`src/rtl/pc_next_sel.sv`:
```
// Next-PC selection: sequential increment, ranked jump/branch/exception
// redirects, and a one-entry buffer that holds the strongest redirect seen while stalled.
module pc_next_sel #(
  parameter int               WIDTH    = 32,
  parameter logic [WIDTH-1:0] RESET_PC = 32'h0040_0000,
  parameter int               INC      = 4
) (
  input  logic             clk,
  input  logic             rst,
  input  logic             stall,
  input  logic             jump,
  input  logic [WIDTH-1:0] jump_tgt,
  input  logic             branch,
  input  logic [WIDTH-1:0] br_tgt,
  input  logic             exc,
  input  logic [WIDTH-1:0] exc_vec,
  output logic [WIDTH-1:0] pc,
  output logic [WIDTH-1:0] pc_plus,
  output logic [1:0]       src,
  output logic             redirected,
  output logic             pend_valid
);

  localparam logic [WIDTH-1:0] INC_W = WIDTH'(INC);

  // The rank of a request doubles as its src code (jump=01, branch=10, exc=11).
  function automatic logic [1:0] req_rank(input logic e, input logic b, input logic j);
    logic [1:0] r;
    if (e) begin
      r = 2'b11;
    end else if (b) begin
      r = 2'b10;
    end else if (j) begin
      r = 2'b01;
    end else begin
      r = 2'b00;
    end
    return r;
  endfunction

  logic [WIDTH-1:0] pc_r;
  logic [1:0]       src_r;
  logic             redirected_r;
  logic             pend_valid_r;
  logic [WIDTH-1:0] pend_tgt_r;
  logic [1:0]       pend_rank_r;

  logic [1:0]       live_rank_s;
  logic [WIDTH-1:0] live_tgt_s;
  logic [1:0]       pend_rank_eff_s;
  logic [WIDTH-1:0] pc_plus_s;

  logic [WIDTH-1:0] pc_s;
  logic [1:0]       src_s;
  logic             redirected_s;
  logic             pend_valid_s;
  logic [WIDTH-1:0] pend_tgt_s;
  logic [1:0]       pend_rank_s;

  assign pc_plus_s = pc_r + INC_W;

  // Select the highest-ranked live request and its target.
  always_comb begin
    live_rank_s = req_rank(exc, branch, jump);
    live_tgt_s  = {WIDTH{1'b0}};
    case (live_rank_s)
      2'b11:   live_tgt_s = exc_vec;
      2'b10:   live_tgt_s = br_tgt;
      2'b01:   live_tgt_s = jump_tgt;
      default: live_tgt_s = {WIDTH{1'b0}};
    endcase
  end

  // An empty buffer competes with rank 0 so any live request beats it.
  always_comb begin
    if (pend_valid_r) begin
      pend_rank_eff_s = pend_rank_r;
    end else begin
      pend_rank_eff_s = 2'b00;
    end
  end

  // Next-state selection for the PC, source code, pulse and redirect buffer.
  always_comb begin
    pc_s         = pc_r;
    src_s        = src_r;
    redirected_s = 1'b0;
    pend_valid_s = pend_valid_r;
    pend_tgt_s   = pend_tgt_r;
    pend_rank_s  = pend_rank_r;
    if (!stall) begin
      pend_valid_s = 1'b0;
      pend_rank_s  = 2'b00;
      if (live_rank_s > pend_rank_eff_s) begin
        pc_s         = live_tgt_s;
        src_s        = live_rank_s;
        redirected_s = 1'b1;
      end else if (pend_valid_r) begin
        pc_s         = pend_tgt_r;
        src_s        = pend_rank_r;
        redirected_s = 1'b1;
      end else begin
        pc_s         = pc_plus_s;
        src_s        = 2'b00;
        redirected_s = 1'b0;
      end
    end else begin
      // Equal rank overwrites, so the newest redirect of a given kind wins.
      if ((live_rank_s != 2'b00) && (!pend_valid_r || (live_rank_s >= pend_rank_r))) begin
        pend_valid_s = 1'b1;
        pend_tgt_s   = live_tgt_s;
        pend_rank_s  = live_rank_s;
      end else begin
        pend_valid_s = pend_valid_r;
        pend_tgt_s   = pend_tgt_r;
        pend_rank_s  = pend_rank_r;
      end
    end
  end

  // State registers with asynchronous reset.
  always_ff @(posedge clk or posedge rst) begin
    if (rst) begin
      pc_r         <= RESET_PC;
      src_r        <= 2'b00;
      redirected_r <= 1'b0;
      pend_valid_r <= 1'b0;
      pend_tgt_r   <= {WIDTH{1'b0}};
      pend_rank_r  <= 2'b00;
    end else begin
      pc_r         <= pc_s;
      src_r        <= src_s;
      redirected_r <= redirected_s;
      pend_valid_r <= pend_valid_s;
      pend_tgt_r   <= pend_tgt_s;
      pend_rank_r  <= pend_rank_s;
    end
  end

  assign pc         = pc_r;
  assign pc_plus    = pc_plus_s;
  assign src        = src_r;
  assign redirected = redirected_r;
  assign pend_valid = pend_valid_r;

endmodule

```
`config.mk`:
```
export PLATFORM = ihp-sg13g2
export DESIGN_NAME = pc_next_sel
export DESIGN_NICKNAME = d
export VERILOG_FILES = /design/src/rtl/pc_next_sel.sv
export SDC_FILE = /design/constraint.sdc
export NUM_CORES = 1
export LEC_CHECK = 0
export ABC_AREA = 0
export BUFFER_PORTS_ARGS = -buffer_cell sg13g2_buf_2
export CAP_MARGIN = 20
export CORE_MARGIN = 18
export CORE_UTILIZATION = 57
export DETAILED_ROUTE_END_ITERATION = 6
export MAX_ROUTING_LAYER = Metal4
export PLACE_DENSITY = 0.9
export SETUP_SLACK_MARGIN = 0.1
export SLEW_MARGIN = 20
export SYNTH_ARGS = -nofsm -noshare
export SYNTH_HDL_FRONTEND = slang
export SYNTH_SLANG_ARGS = --single-unit
```
`constraint.sdc`:
```
create_clock -name clk -period 2.8 [get_ports clk]
set_clock_uncertainty 0.2 [all_clocks]
set_input_delay 0.42 -clock clk [delete_from_list [all_inputs] [get_ports clk]]
set_output_delay 0.42 -clock clk [all_outputs]
set_load 0.02 [all_outputs]
```
==> results.txt, run 1 <==
The total of fill cells in the finished design came out at 639. The depth of the critical timing path with buffers and inverters included is 6. STA classifies the critical path endpoint as an output pin. The post-synthesis sequential element count came out at 70. Detailed placement ended at an HPWL of 17.8 mm. The worst-case register-to-register setup slack is 910 ps. The hold buffer count at CTS came out at 0. The hold violation count in the final report is 0. The total setup violations reported at the end of the flow came out at 0.

The count of buffering cells on the critical path with inverters included came out at 1. The required time of the worst setup path came out at 2180 ps. The cell area reported after detailed placement is 0.00977 mm². The startpoint identified for the worst register-to-register timing path is pc[3]$_DFFE_PP0N_. The worst vdd rail ir drop came out at 4.83 mV. The number of sinks handled by clock tree synthesis came out at 70.

The max-slew headroom at the worst pin came out at 79.5%. The tightest min-delay check is of the reg2reg type. The total length of routed Metal3 wires is 9.50 mm. The sequential share of the synthesized area is 41.4%. The proportion of layout cells with a drive suffix above 1 came out at 25.2%.

The fraction of synthesized area in multiplexers came out at 8.99%. The total grt overflow came out at 0. The run finished, with violations left.

The height of the chip is 157 µm. The full die area is 0.0245 mm². The final-report max-slew violation count is 0. The post-synthesis area per instance came out at 15.1 µm². Setup repair after global routing left no endpoint under its margin. The master cell of the clock root buffer is sg13g2_buf_4.

The XOR/XNOR share of the synthesized area came out at 5.09%. The number of vias after detailed routing came out at 4879. The number of max-fanout violations in the final report came out at 1. The number of placed I/O pins came out at 170. In this run the worst path has a maximum fanout of 7. At the pin with the least slew margin, the transition time is 515 ps. The flow inserted 0 tap cells. The pre-antenna-repair detailed-routing pass consisted of 5 iterations. The logic depth of the worst register-to-register path is 8. The area of the core came out at 0.0141 mm². The clock slew seen by the registers of the worst setup and hold paths came out at 30 ps. The compound-cell area share of the yosys netlist is 17.4%. The total nets after synthesis is 650. Traced cell by cell, the critical path runs through nand4_1, nor4_2, and4_1, nand3_1, xnor2_1, buf_2. The wire length per cell after detailed routing is 29.6 µm.

The relative area change from synthesis to final layout came out at 23.7%. The global-route usage over all layers came out at 17.2%. The critical path arrival came out at 1890 ps. The clock tree synthesis step divided the H-tree into 4 levels. The die is 157 µm wide.

The first-iteration detailed-routing DRC count came out at 346. The count of port buffers added during placement is 169. In this run the power density over the cells is 293 mW/mm². After synthesis, the largest family of logic cells by area is simple AND/OR/NAND/NOR gates.

The total standard cell area after synthesis is 0.00828 mm². The detail route stage leaves a number of antenna-violating nets equal to 0. The final layout contains routed wiring with a total length of 22.3 mm. The setup path with the least slack is of type reg2out. The yosys synthesis warning count came out at 1. The cell leakage power is 311 nW. Synthesis instantiated 29 different standard cells from the library.

The endpoint identified for the worst register-to-register timing path is pc[19]$_DFFE_PP0N_. The initialized floorplan defines 31 standard-cell rows. In this design, the stage delay of the slowest critical-path cell is 340 ps. The simple-gate share of the synthesized area is 20.1%. The net count of the finished layout is 847. The timing startpoint of the critical path is pc[3]$_DFFE_PP0N_.

The sum of Metal4 wire segment lengths after detailed routing is 1.31 mm. The wire length of the first global-routing pass is 34.3 mm. The achievable clock frequency came out at 398 MHz.

The total power is 2.99 mW. The sum of negative setup slack is 0 ps. The worst setup path is launched from a flip-flop. The number of diodes is 0.

Among cell families on the critical path, the largest total delay comes from simple AND/OR/NAND/NOR gates. The via count of the first global-routing pass is 4931. The minimum period implied by the final worst setup slack is 2510 ps. In this run, CTS created clock tree buffers numbering 17.

In this run the deepest clock path goes through 2 buffers. The checks that failed: fanout limit. After detailed routing, the number of remaining DRC violations is 0. The number of maximum-capacitance constraint violations came out at 0. The weighted congestion at the end of routability-driven global placement is 0.717. Entering global routing, the biggest net connects 17 pins. The number of instances in the synthesized netlist is 548. In the routed layout, each cell is associated on average with a via count of 6.48. The CTS tree is done.

The sum of routed wire segments on Metal2 came out at 11.5 mm. The cell type of the slowest stage on the worst timing path is sg13g2_nand4_1. The area of all placed cells without fillers is 0.0102 mm². In the finished design, the share of the clock period the worst path needs comes to 89.8%.

The initial antenna violation count is 0. The worst-skew pair later-pin latency is 340 ps. The critical path endpoint is pc_plus[31]. For this configuration, the core starts out at a cell density of 58.9%.
[layer usage]
| metal | vias up | share of wire (%) | track usage, % |
|---|---|---|---|
| Metal1 | 2375 | - | - |
| Metal2 | 2257 | 51 | 32.1 |
| Metal3 | 247 | 43 | 18.5 |
| Metal4 | 0 | 5.9 | 0.507 |
| Metal5 | - | 0 | - |
[power by group]
group | total, mW | switching, mW | internal, mW
clock | 0.731 | 0.289 | 0.442
combinational | 0.635 | 0.358 | 0.277
sequential | 1.63 | 0.0995 | 1.53
total | 2.99 | 0.746 | 2.25
[placed cells by master (no fill, tap or decap), types with 6 or more instances in the layout]
cell,Yosys,final
sg13g2_buf_2,3,169
sg13g2_dfrbpq_1,70,70
sg13g2_o21ai_1,68,68
sg13g2_nand2_1,67,67
sg13g2_buf_1,46,63
sg13g2_a22oi_1,46,46
sg13g2_mux2_1,41,41
sg13g2_nor2_1,32,32
sg13g2_inv_1,19,29
sg13g2_xnor2_1,21,21
sg13g2_a21oi_1,20,20
sg13g2_nand3_1,20,20
sg13g2_buf_8,5,16
sg13g2_and2_1,14,14
sg13g2_nand2b_1,13,13
sg13g2_and3_1,9,9
sg13g2_nand4_1,9,9
sg13g2_xor2_1,8,8
sg13g2_nor2b_1,7,7
sg13g2_nor3_1,6,6
sg13g2_a221oi_1,6,6
[sequential cells by signal (all words and copies together), names as in the netlist]
register / count
pend_valid: 1
pend_rank_r: 2
pc: 32
pend_tgt_r: 32
redirected: 1
src: 2
[Yosys cell counts]
cell type         n  area (µm²)
sg13g2_dfrbpq_1  70        3430
sg13g2_o21ai_1   68         617
sg13g2_nand2_1   67         486
sg13g2_a22oi_1   46         499
sg13g2_buf_1     46         334
sg13g2_mux2_1    41         744
sg13g2_nor2_1    32         232
sg13g2_xnor2_1   21         305
sg13g2_a21oi_1   20         181
sg13g2_nand3_1   20         181
sg13g2_inv_1     19         103
sg13g2_and2_1    14         127
sg13g2_nand2b_1  13         118
sg13g2_and3_1     9         114
sg13g2_nand4_1    9        98.0
sg13g2_xor2_1     8         116
sg13g2_nor2b_1    7        63.5
sg13g2_a221oi_1   6        87.1
sg13g2_nor3_1     6        54.4
sg13g2_buf_8      5         118
sg13g2_a21o_1     3        38.1
sg13g2_and4_1     3        43.5
sg13g2_buf_2      3        27.2
sg13g2_nand3b_1   3        38.1
sg13g2_nor4_1     3        32.7
sg13g2_nor3_2     2        32.7
sg13g2_or2_1      2        18.1
sg13g2_a21oi_2    1        14.5
sg13g2_nor4_2     1        21.8
[cell families after synthesis]
kind of cell / count (synthesis)
AND/OR/NAND/NOR: 191
multiplexers: 41
AO/OA/AOI/OAI: 144
flip-flops: 70
buffers and inverters: 73
XOR/XNOR: 29
[how the worst min path moves through the flow]
stage / cells after the start / slack, ps / start / to
floorplan: 2 / 60 / pend_tgt_r[0]$_DFFE_PP0P_ / pend_tgt_r[0]$_DFFE_PP0P_
global placement: 2 / 70 / pend_tgt_r[21]$_DFFE_PP0P_ / pend_tgt_r[21]$_DFFE_PP0P_
detailed placement: 2 / 80 / pend_tgt_r[21]$_DFFE_PP0P_ / pend_tgt_r[21]$_DFFE_PP0P_
CTS: 2 / 90 / pend_tgt_r[21]$_DFFE_PP0P_ / pend_tgt_r[21]$_DFFE_PP0P_
global route: 2 / 100 / pend_tgt_r[21]$_DFFE_PP0P_ / pend_tgt_r[21]$_DFFE_PP0P_
finish: 2 / 90 / pend_tgt_r[21]$_DFFE_PP0P_ / pend_tgt_r[21]$_DFFE_PP0P_
[cell type report]
type / instances / area [µm²] / area share [%]
Clock buffer: 17 / 392 / 3.83
Multi-Input combinational cell: 405 / 4270 / 41.7
Clock inverter: 10 / 54.4 / 0.532
Timing Repair Buffer: 232 / 1990 / 19.4
Inverter: 19 / 103 / 1.01
Sequential cell: 70 / 3430 / 33.5
[per-stage QoR]
| step | worst slack (ps) | instances | hold WS [ps] | util, % |
|---|---|---|---|---|
| 6_report | 287 | 753 | 91.0 | 72.8 |
| 5_1_grt | 144 | 753 | 102 | 72.8 |
| 4_1_cts | 293 | 753 | 87.9 | 72.8 |
| 3_5_place_dp | 480 | 724 | 78.4 | 69.5 |
| 2_1_floorplan | 751 | 548 | 62.6 | - |
| 3_3_place_gp | 546 | 724 | 73.6 | 69.5 |
[what timing repair did]
action,in CTS,in global routing
setup buffers,2,0
resized for setup,0,0
setup endpoints to repair,2,0
[tightest hold or removal path: cells and delay by family, from the launching register on]
family	cells	cell delay (ps)
flops	1	180
compound gates	1	40
simple gates	1	40
No activity file was read; power rests on OpenSTA's default activity.
==> inputs of run 2 (changes only) <==
--- a/config.mk
+++ b/config.mk
@@ -8,11 +8,13 @@
 export ABC_AREA = 0
 export BUFFER_PORTS_ARGS = -buffer_cell sg13g2_buf_2
 export CAP_MARGIN = 20
+export CELL_PAD_IN_SITES_DETAIL_PLACEMENT = 0
+export CELL_PAD_IN_SITES_GLOBAL_PLACEMENT = 1
 export CORE_MARGIN = 18
-export CORE_UTILIZATION = 57
+export CORE_UTILIZATION = 43
 export DETAILED_ROUTE_END_ITERATION = 6
 export MAX_ROUTING_LAYER = Metal4
-export PLACE_DENSITY = 0.9
+export PLACE_DENSITY = 0.89
 export SETUP_SLACK_MARGIN = 0.1
 export SLEW_MARGIN = 20
 export SYNTH_ARGS = -nofsm -noshare
==> results.txt, run 2 (same netlist as run 1, synthesis figures left out) <==
The sum of negative setup slack was 0 ps (unchanged). The DRC violation count after routing is 0 (unchanged). The effective utilization at floorplan is 44.0% (-15 points). The clock tree buffer depth is 2 (unchanged). The number of max-fanout violations in the final report came out at 1 (unchanged). The count of port buffers added during placement is 169 (unchanged).

The number of sinks handled by clock tree synthesis is 70 (unchanged). The deepest level of the CTS H-tree came to 4 (unchanged). The worst hold margin is 81.5 ps (-9.52 ps). The hold violation count in the final report is 0 (unchanged). The weighted congestion at the end of routability-driven global placement is 0.744 (+3.7%). The CTS tree is done. The worst-skew pair later-pin latency came out at 340 ps (about the same). The total length of routed Metal3 wires is 10.1 mm (+6.4%). The proportion of layout cells with a drive suffix above 1 came out at 25.3% (+0.032 points). The worst vdd rail ir drop is 4.59 mV (-4.9%).

The cell leakage power was 592 nW (+90%). The power per cell area is 291 mW/mm² (-0.56%). The global-route usage over all layers is 13.4% (-3.8 points). The total of fill cells in the finished design came out at 1098 (+72%).

The number of search-and-repair iterations in the first detailed-routing pass came out at 4 (-1). The number of buffers created by CTS is 17 (unchanged). The storage element area is 0.00343 mm² (unchanged). The height of the chip is 175 µm (+12%). The count of antenna-violating nets left after detailed routing came out at 0 (unchanged). The number of nets in the final layout came to 850 (+0.35%). The post-cts repair resize count is 0 (unchanged). The hold buffer count at CTS is 0 (unchanged). The number of stages on the worst hold path came out at 3 (+1). The master cell of the clock root buffer is sg13g2_buf_4. The final-report max-slew violation count came to 0 (unchanged).

The type of the tightest min-delay check is in2reg. The minimum period implied by the final worst setup slack came out at 2460 ps (-53.8 ps). The destination of the worst register-to-register timing path is pend_tgt_r[17]$_DFFE_PP0P_. The max-slew headroom at the worst pin is 79.4% (about the same). The number of maximum-capacitance constraint violations came out at 0 (unchanged). The total grt overflow came out at 0 (unchanged). The worst-case register-to-register setup slack is 920 ps (about the same). Setup repair after global routing left no endpoint under its margin. The final instance count without filler cells is 756 (+0.40%). The total setup violations reported at the end of the flow came out at 0 (unchanged). The library cell used most frequently in the layout, excluding fill and tap cells, is sg13g2_buf_2.

The required time of the worst setup path came to 2180 ps (about the same). The checks that failed: fanout limit. The number of placed I/O pins came out at 170 (unchanged). The worst min-delay path endpoint is pend_rank_r[0]$_DFFE_PP0P_. Tracing the worst setup path back leads to its startpoint at pc[11]$_DFFE_PP0N_. The post-placement cell count came out at 729 (+0.69%). The sum of routed wire segments on Metal2 came out at 11.2 mm (-2.2%).

The area of the core was 0.0188 mm² (+34%). STA classifies the critical path endpoint as an output pin. The multi-input logic area is 0.00427 mm² (unchanged). The critical path arrival was 1840 ps (-50 ps).

The number of vias after detailed routing is 4632 (-5.1%). The slew of the pin with the lowest slew margin is 516 ps (+1.56 ps). The type of the setup path with the least slack is reg2out. The start of the worst register-to-register path is pend_valid$_DFFE_PP0P_.

The initial antenna violation count is 0 (unchanged). The flow ran to the end, but the final reports show violations. The sum of routed wire length over all layers came to 22.0 mm (-1.5%). The sum of Metal4 wire segment lengths after detailed routing is 625 µm (-52%). The number of diodes is 0 (unchanged). The die outline width came out at 175 µm (+12%).

The total number of placement rows is 36 (+16%). The full die area came to 0.0305 mm² (+25%). The least setup slack across all paths after layout was 340 ps (+53.8 ps). The number of buffers inserted by post-CTS setup repair was 0 (-2). The wire length of the first global-routing pass came out at 33.3 mm (-2.8%).

The pre-CTS setup slack was 686 ps (+206 ps). The utilization after layout is 54.5% (-18 points). In this run the most critical hold path is launched from stall.

The final critical-path share of the clock period is 87.8% (-1.9 points). The placed wire-length estimate after detailed placement is 18.1 mm (+1.6%). Relative to the synthesized area, the layout overhead comes to 23.9%.

The library cells used most frequently in the layout, excluding fill and tap cells, are sg13g2_buf_2 (170), sg13g2_dfrbpq_1 (70), sg13g2_o21ai_1 (68). The achievable clock frequency is 407 MHz (+2.2%). The logic depth of the worst register-to-register path came out at 7 (-1). The worst setup path is launched from a flip-flop. The per-cell via count in the routed design is 6.13 (-5.4%). The clock slew seen by the registers of the worst setup and hold paths came out at 30 ps (about the same). The largest net degree at the start of global routing came to 17 (unchanged). The via count of the first global-routing pass is 4765 (-3.4%).

The wire length per cell after detailed routing came out at 29.0 µm (-1.9%). The highest net fanout along the worst path is 8 (+1). The first-iteration detailed-routing DRC count came out at 285 (-18%). The count of inserted tapcells came out at 0 (unchanged).
==> run 2: changes by cell type in the layout (fill, tap and decap cells not counted) <==
cell / previous run / this run
sg13g2_buf_1: 63 / 65
sg13g2_buf_2: 169 / 170
==> run 2: area by class of cell <==
type	count	share of cell area [%]
clock inverter	10	0.531
clock buffer	17	3.82
multi-input combinational	405	41.6
sequential	70	33.4
inverter	19	1.01
timing repair buffer	235	19.6
==> run 2: metal layers <==
metal | GRT usage (%) | share of wire (%)
Metal4 | 0 | 2.8
Metal2 | 23.8 | 51
Metal3 | 15.6 | 46
Metal5 | - | 0
==> run 2: power by group <==
| part | switching, mW | internal [mW] |
|---|---|---|
| logic | 0.354 | 0.278 |
| clock network | 0.285 | 0.441 |
| registers | 0.0956 | 1.53 |
==> run 2: per-stage QoR <==
stage	instance area [µm²]	power, mW
after global placement	9810	2.26
after CTS	10300	3.00
after global routing	10300	3.12
after floorplan	8280	2.01
after detailed placement	9810	2.27
final	10300	2.98
==> run 2: worst max-delay path by stage <==
stage / endpoint / slack [ps]
after floorplan: pc[0]$_DFFE_PP0P_ / 750
after global placement: pc_plus[30] / 740
after detailed placement: pc[21]$_DFFE_PP0N_ / 690
after CTS: pc_plus[30] / 320
after global routing: pc_plus[23] / 150
final: pc_plus[30] / 340
==> run 2: worst max-delay path: stages, from the launching register on <==
cell and delay, ps:
sg13g2_dfrbpq_1 260, sg13g2_nand4_1 250, sg13g2_nor4_2 280, sg13g2_and4_1 320, sg13g2_and2_1 130, sg13g2_xnor2_1 110
sg13g2_inv_1 50, sg13g2_buf_2 100
==> inputs of run 3 (changes only) <==
--- a/config.mk
+++ b/config.mk
@@ -6,7 +6,7 @@
 export NUM_CORES = 1
 export LEC_CHECK = 0
 export ABC_AREA = 0
-export BUFFER_PORTS_ARGS = -buffer_cell sg13g2_buf_2
+export BUFFER_PORTS_ARGS = -buffer_cell sg13g2_buf_4
 export CAP_MARGIN = 20
 export CELL_PAD_IN_SITES_DETAIL_PLACEMENT = 0
 export CELL_PAD_IN_SITES_GLOBAL_PLACEMENT = 1
==> results.txt, run 3 (same netlist as run 1, synthesis figures left out) <==
The count of antenna-violating nets left after detailed routing came to 0 (unchanged). The switching share of power is 24.1% (-0.52 points). The count of port buffers added during placement came to 169 (unchanged).

The number of buffers created by CTS is 17 (unchanged). The wire length per cell after detailed routing is 29.4 µm (+1.3%). The clock slew seen by the registers of the worst setup and hold paths is 30 ps (about the same).

The Metal2 routing resource usage after global routing is 24.6% (+0.79 points). The cell area reported after detailed placement was 0.0107 mm² (+9.4%). The first-iteration detailed-routing DRC count came out at 243 (-15%). The hold buffer count at CTS came out at 0 (unchanged). The placed wire-length estimate after detailed placement was 18.6 mm (+3.0%). The achievable clock frequency was 408 MHz (+0.26%). The initial antenna violation count came out at 0 (unchanged). In the layout the commonest cells are sg13g2_buf_4 (171), sg13g2_dfrbpq_1 (70), sg13g2_o21ai_1 (68), sg13g2_buf_1 (68), sg13g2_nand2_1 (67). The type of the setup path with the least slack is reg2out. The deepest level of the CTS H-tree came out at 4 (unchanged). The final instance count without filler cells came out at 761 (+0.66%). The per-cell via count in the routed design is 6.07 (-0.91%). The wire length of the first global-routing pass came out at 34.4 mm (+3.3%). The net switching power of the design was 0.745 mW (+1.4%). The number of max-fanout violations in the final report was 1 (unchanged). The worst setup path is captured at an output pin.

The type of the tightest min-delay check is reg2reg. The run finished, with violations left. The proportion of layout cells with a drive suffix above 1 is 25.4% (+0.097 points). The power per cell area came out at 275 mW/mm² (-5.3%).

The multi-input logic area came to 0.00427 mm² (unchanged). The highest net fanout along the worst path is 7 (-1). The sum of routed wire segments on Metal2 came to 11.5 mm (+2.6%).

The minimum period implied by the final worst setup slack is 2450 ps (-6.46 ps). The DRC violation count after routing came out at 0 (unchanged). The cell sitting at the root of the clock tree is a sg13g2_buf_4. The leading cell type in the layout, fill and taps excluded is sg13g2_buf_4. The cell leakage power is 561 nW (-5.1%). The die outline width came out at 175 µm (unchanged). The clock tree buffer depth came out at 2 (unchanged). The sum of negative setup slack came out at 0 ps (unchanged). The final reports fail on fanout limit. The effective utilization at floorplan is 44.0% (unchanged).

The slew of the pin with the lowest slew margin is 380 ps (-137 ps). Setup repair after global routing left no endpoint under its margin. The weighted congestion at the end of routability-driven global placement came to 0.735 (-1.2%). The number of placed I/O pins was 170 (unchanged). The number of sinks handled by clock tree synthesis is 70 (unchanged).

The number of diodes came out at 0 (unchanged). The total length of routed Metal3 wires is 10.3 mm (+1.8%). The count of inserted tapcells was 0 (unchanged). The clock network fraction of design power came out at 23.6% (-0.8 points). The relative area change from synthesis to final layout came out at 35.6%. The final-report max-slew violation count came to 0 (unchanged). The power share of the combinational group came to 23.7% (+2.5 points). The post-placement cell count came out at 730 (+0.14%). The number of maximum-capacitance constraint violations came out at 0 (unchanged).

The total setup violations reported at the end of the flow is 0 (unchanged). The largest net degree at the start of global routing is 17 (unchanged). The hold violation count in the final report is 0 (unchanged). The worst-skew pair later-pin latency is 330 ps (about the same).

The layer with the highest usage after global routing is Metal2. The sum of Metal4 wire segment lengths after detailed routing is 576 µm (-7.8%). The number of search-and-repair iterations in the first detailed-routing pass is 4 (unchanged). The total of fill cells in the finished design is 1001 (-8.8%).

The worst hold margin came to 89.3 ps (+7.79 ps). The sequential cell fraction of total power came out at 52.7% (-1.7 points). The max-slew headroom at the worst pin is 84.9% (+5.5 points). The via count of the first global-routing pass came out at 4854 (+1.9%). The area of the core is 0.0188 mm² (unchanged).

The storage element area came out at 0.00343 mm² (unchanged). The final critical-path share of the clock period was 87.6% (-0.23 points). The sum of routed wire length over all layers is 22.4 mm (+1.9%).

The required time of the worst setup path is 2180 ps (about the same). The Metal3 layer usage reported by global route is 16.0% (+0.38 points). The area of all placed cells without fillers came to 0.0112 mm² (+9.4%). The height of the chip came out at 175 µm (unchanged). The full die area came out at 0.0305 mm² (unchanged). The number of vias after detailed routing is 4620 (-0.26%).

The total number of placement rows came out at 36 (unchanged). The global-route usage over all layers is 13.9% (+0.49 points). The critical path arrival came to 1830 ps (about the same).

STA classifies the critical path startpoint as a flip-flop. The total grt overflow is 0 (unchanged). The number of nets in the final layout came out at 855 (+0.59%).

TritonCTS built the clock tree. The internal portion of total power is 2.35 mW (+4.3%). The worst vdd rail ir drop was 9.56 mV (+110%).

The Metal4 global-route usage is 0.327% (+0.33 points).
==> run 3: cell types whose count changed in the layout (fill, tap and decap cells not counted) <==
cell          previous run  this run
sg13g2_buf_2           170         2
sg13g2_buf_4             1       171
sg13g2_buf_1            65        68
==> run 3: area by class of cell <==
class | instances | area share (%)
Multi-Input combinational cell | 405 | 38.0
Clock inverter | 10 | 0.485
Clock buffer | 17 | 3.49
Inverter | 19 | 0.921
Timing Repair Buffer | 240 | 26.5
Sequential cell | 70 | 30.6
==> run 3: per-layer routing <==
metal	vias to the layer above	part of all wire [%]
Metal4	0	2.6
Metal5	-	0
Metal2	2134	51
Metal1	2391	-
Metal3	95	46
==> run 3: power by group through the flow <==
| stage | combinational (mW) | clock [mW] | sequential (mW) |
|---|---|---|---|
| 6_report | 0.733 | 0.729 | 1.63 |
| 5_1_grt | 0.793 | 0.780 | 1.64 |
| 4_1_cts | 0.738 | 0.735 | 1.63 |
| 3_5_place_dp | 0.734 | 0 | 1.64 |
| 3_3_place_gp | 0.727 | 0 | 1.63 |
| 2_1_floorplan | 0.371 | 0 | 1.64 |
==> run 3: through the flow <==
stage	total power, mW	setup slack [ps]	util, %
global placement	2.36	622	57.1
CTS	3.10	160	59.5
floorplan	2.01	751	-
detailed placement	2.37	529	57.1
global route	3.22	161	59.7
finish	3.09	347	59.7
==> run 3: what timing repair did <==
item                                    4_1_cts  5_1_grt
endpoints found under the setup margin        0        4
gates resized for setup                       0        0
setup buffers                                 0        4
==> run 3: path summary, 6_finish.rpt <==
| kind | cells past startpoint | slack, ps | start | end |
|---|---|---|---|---|
| worst max-delay path | 6 | 350 | pc[6]$_DFFE_PP0N_ | pc_plus[31] |
| worst min-delay path | 2 | 90 | pend_tgt_r[25]$_DFFE_PP0P_ | pend_tgt_r[25]$_DFFE_PP0P_ |
| worst max register to register | 6 | 1000 | pc[6]$_DFFE_PP0N_ | pc[31]$_DFFE_PP0N_ |
| worst min register to register | 2 | 90 | pend_tgt_r[25]$_DFFE_PP0P_ | pend_tgt_r[25]$_DFFE_PP0P_ |
| max in group asynchronous | 5 | 1430 | rst | pend_tgt_r[13]$_DFFE_PP0P_ |
| min in group asynchronous | 2 | 150 | rst | pend_tgt_r[1]$_DFFE_PP0P_ |
==> run 3: critical path: stages (launching register included) <==
cell and delay, ps:
sg13g2_dfrbpq_1 270, sg13g2_nand3_1 210, sg13g2_nor4_2 290, sg13g2_and4_1 330, sg13g2_nand3_1 160, sg13g2_xnor2_1 120, sg13g2_buf_4 130
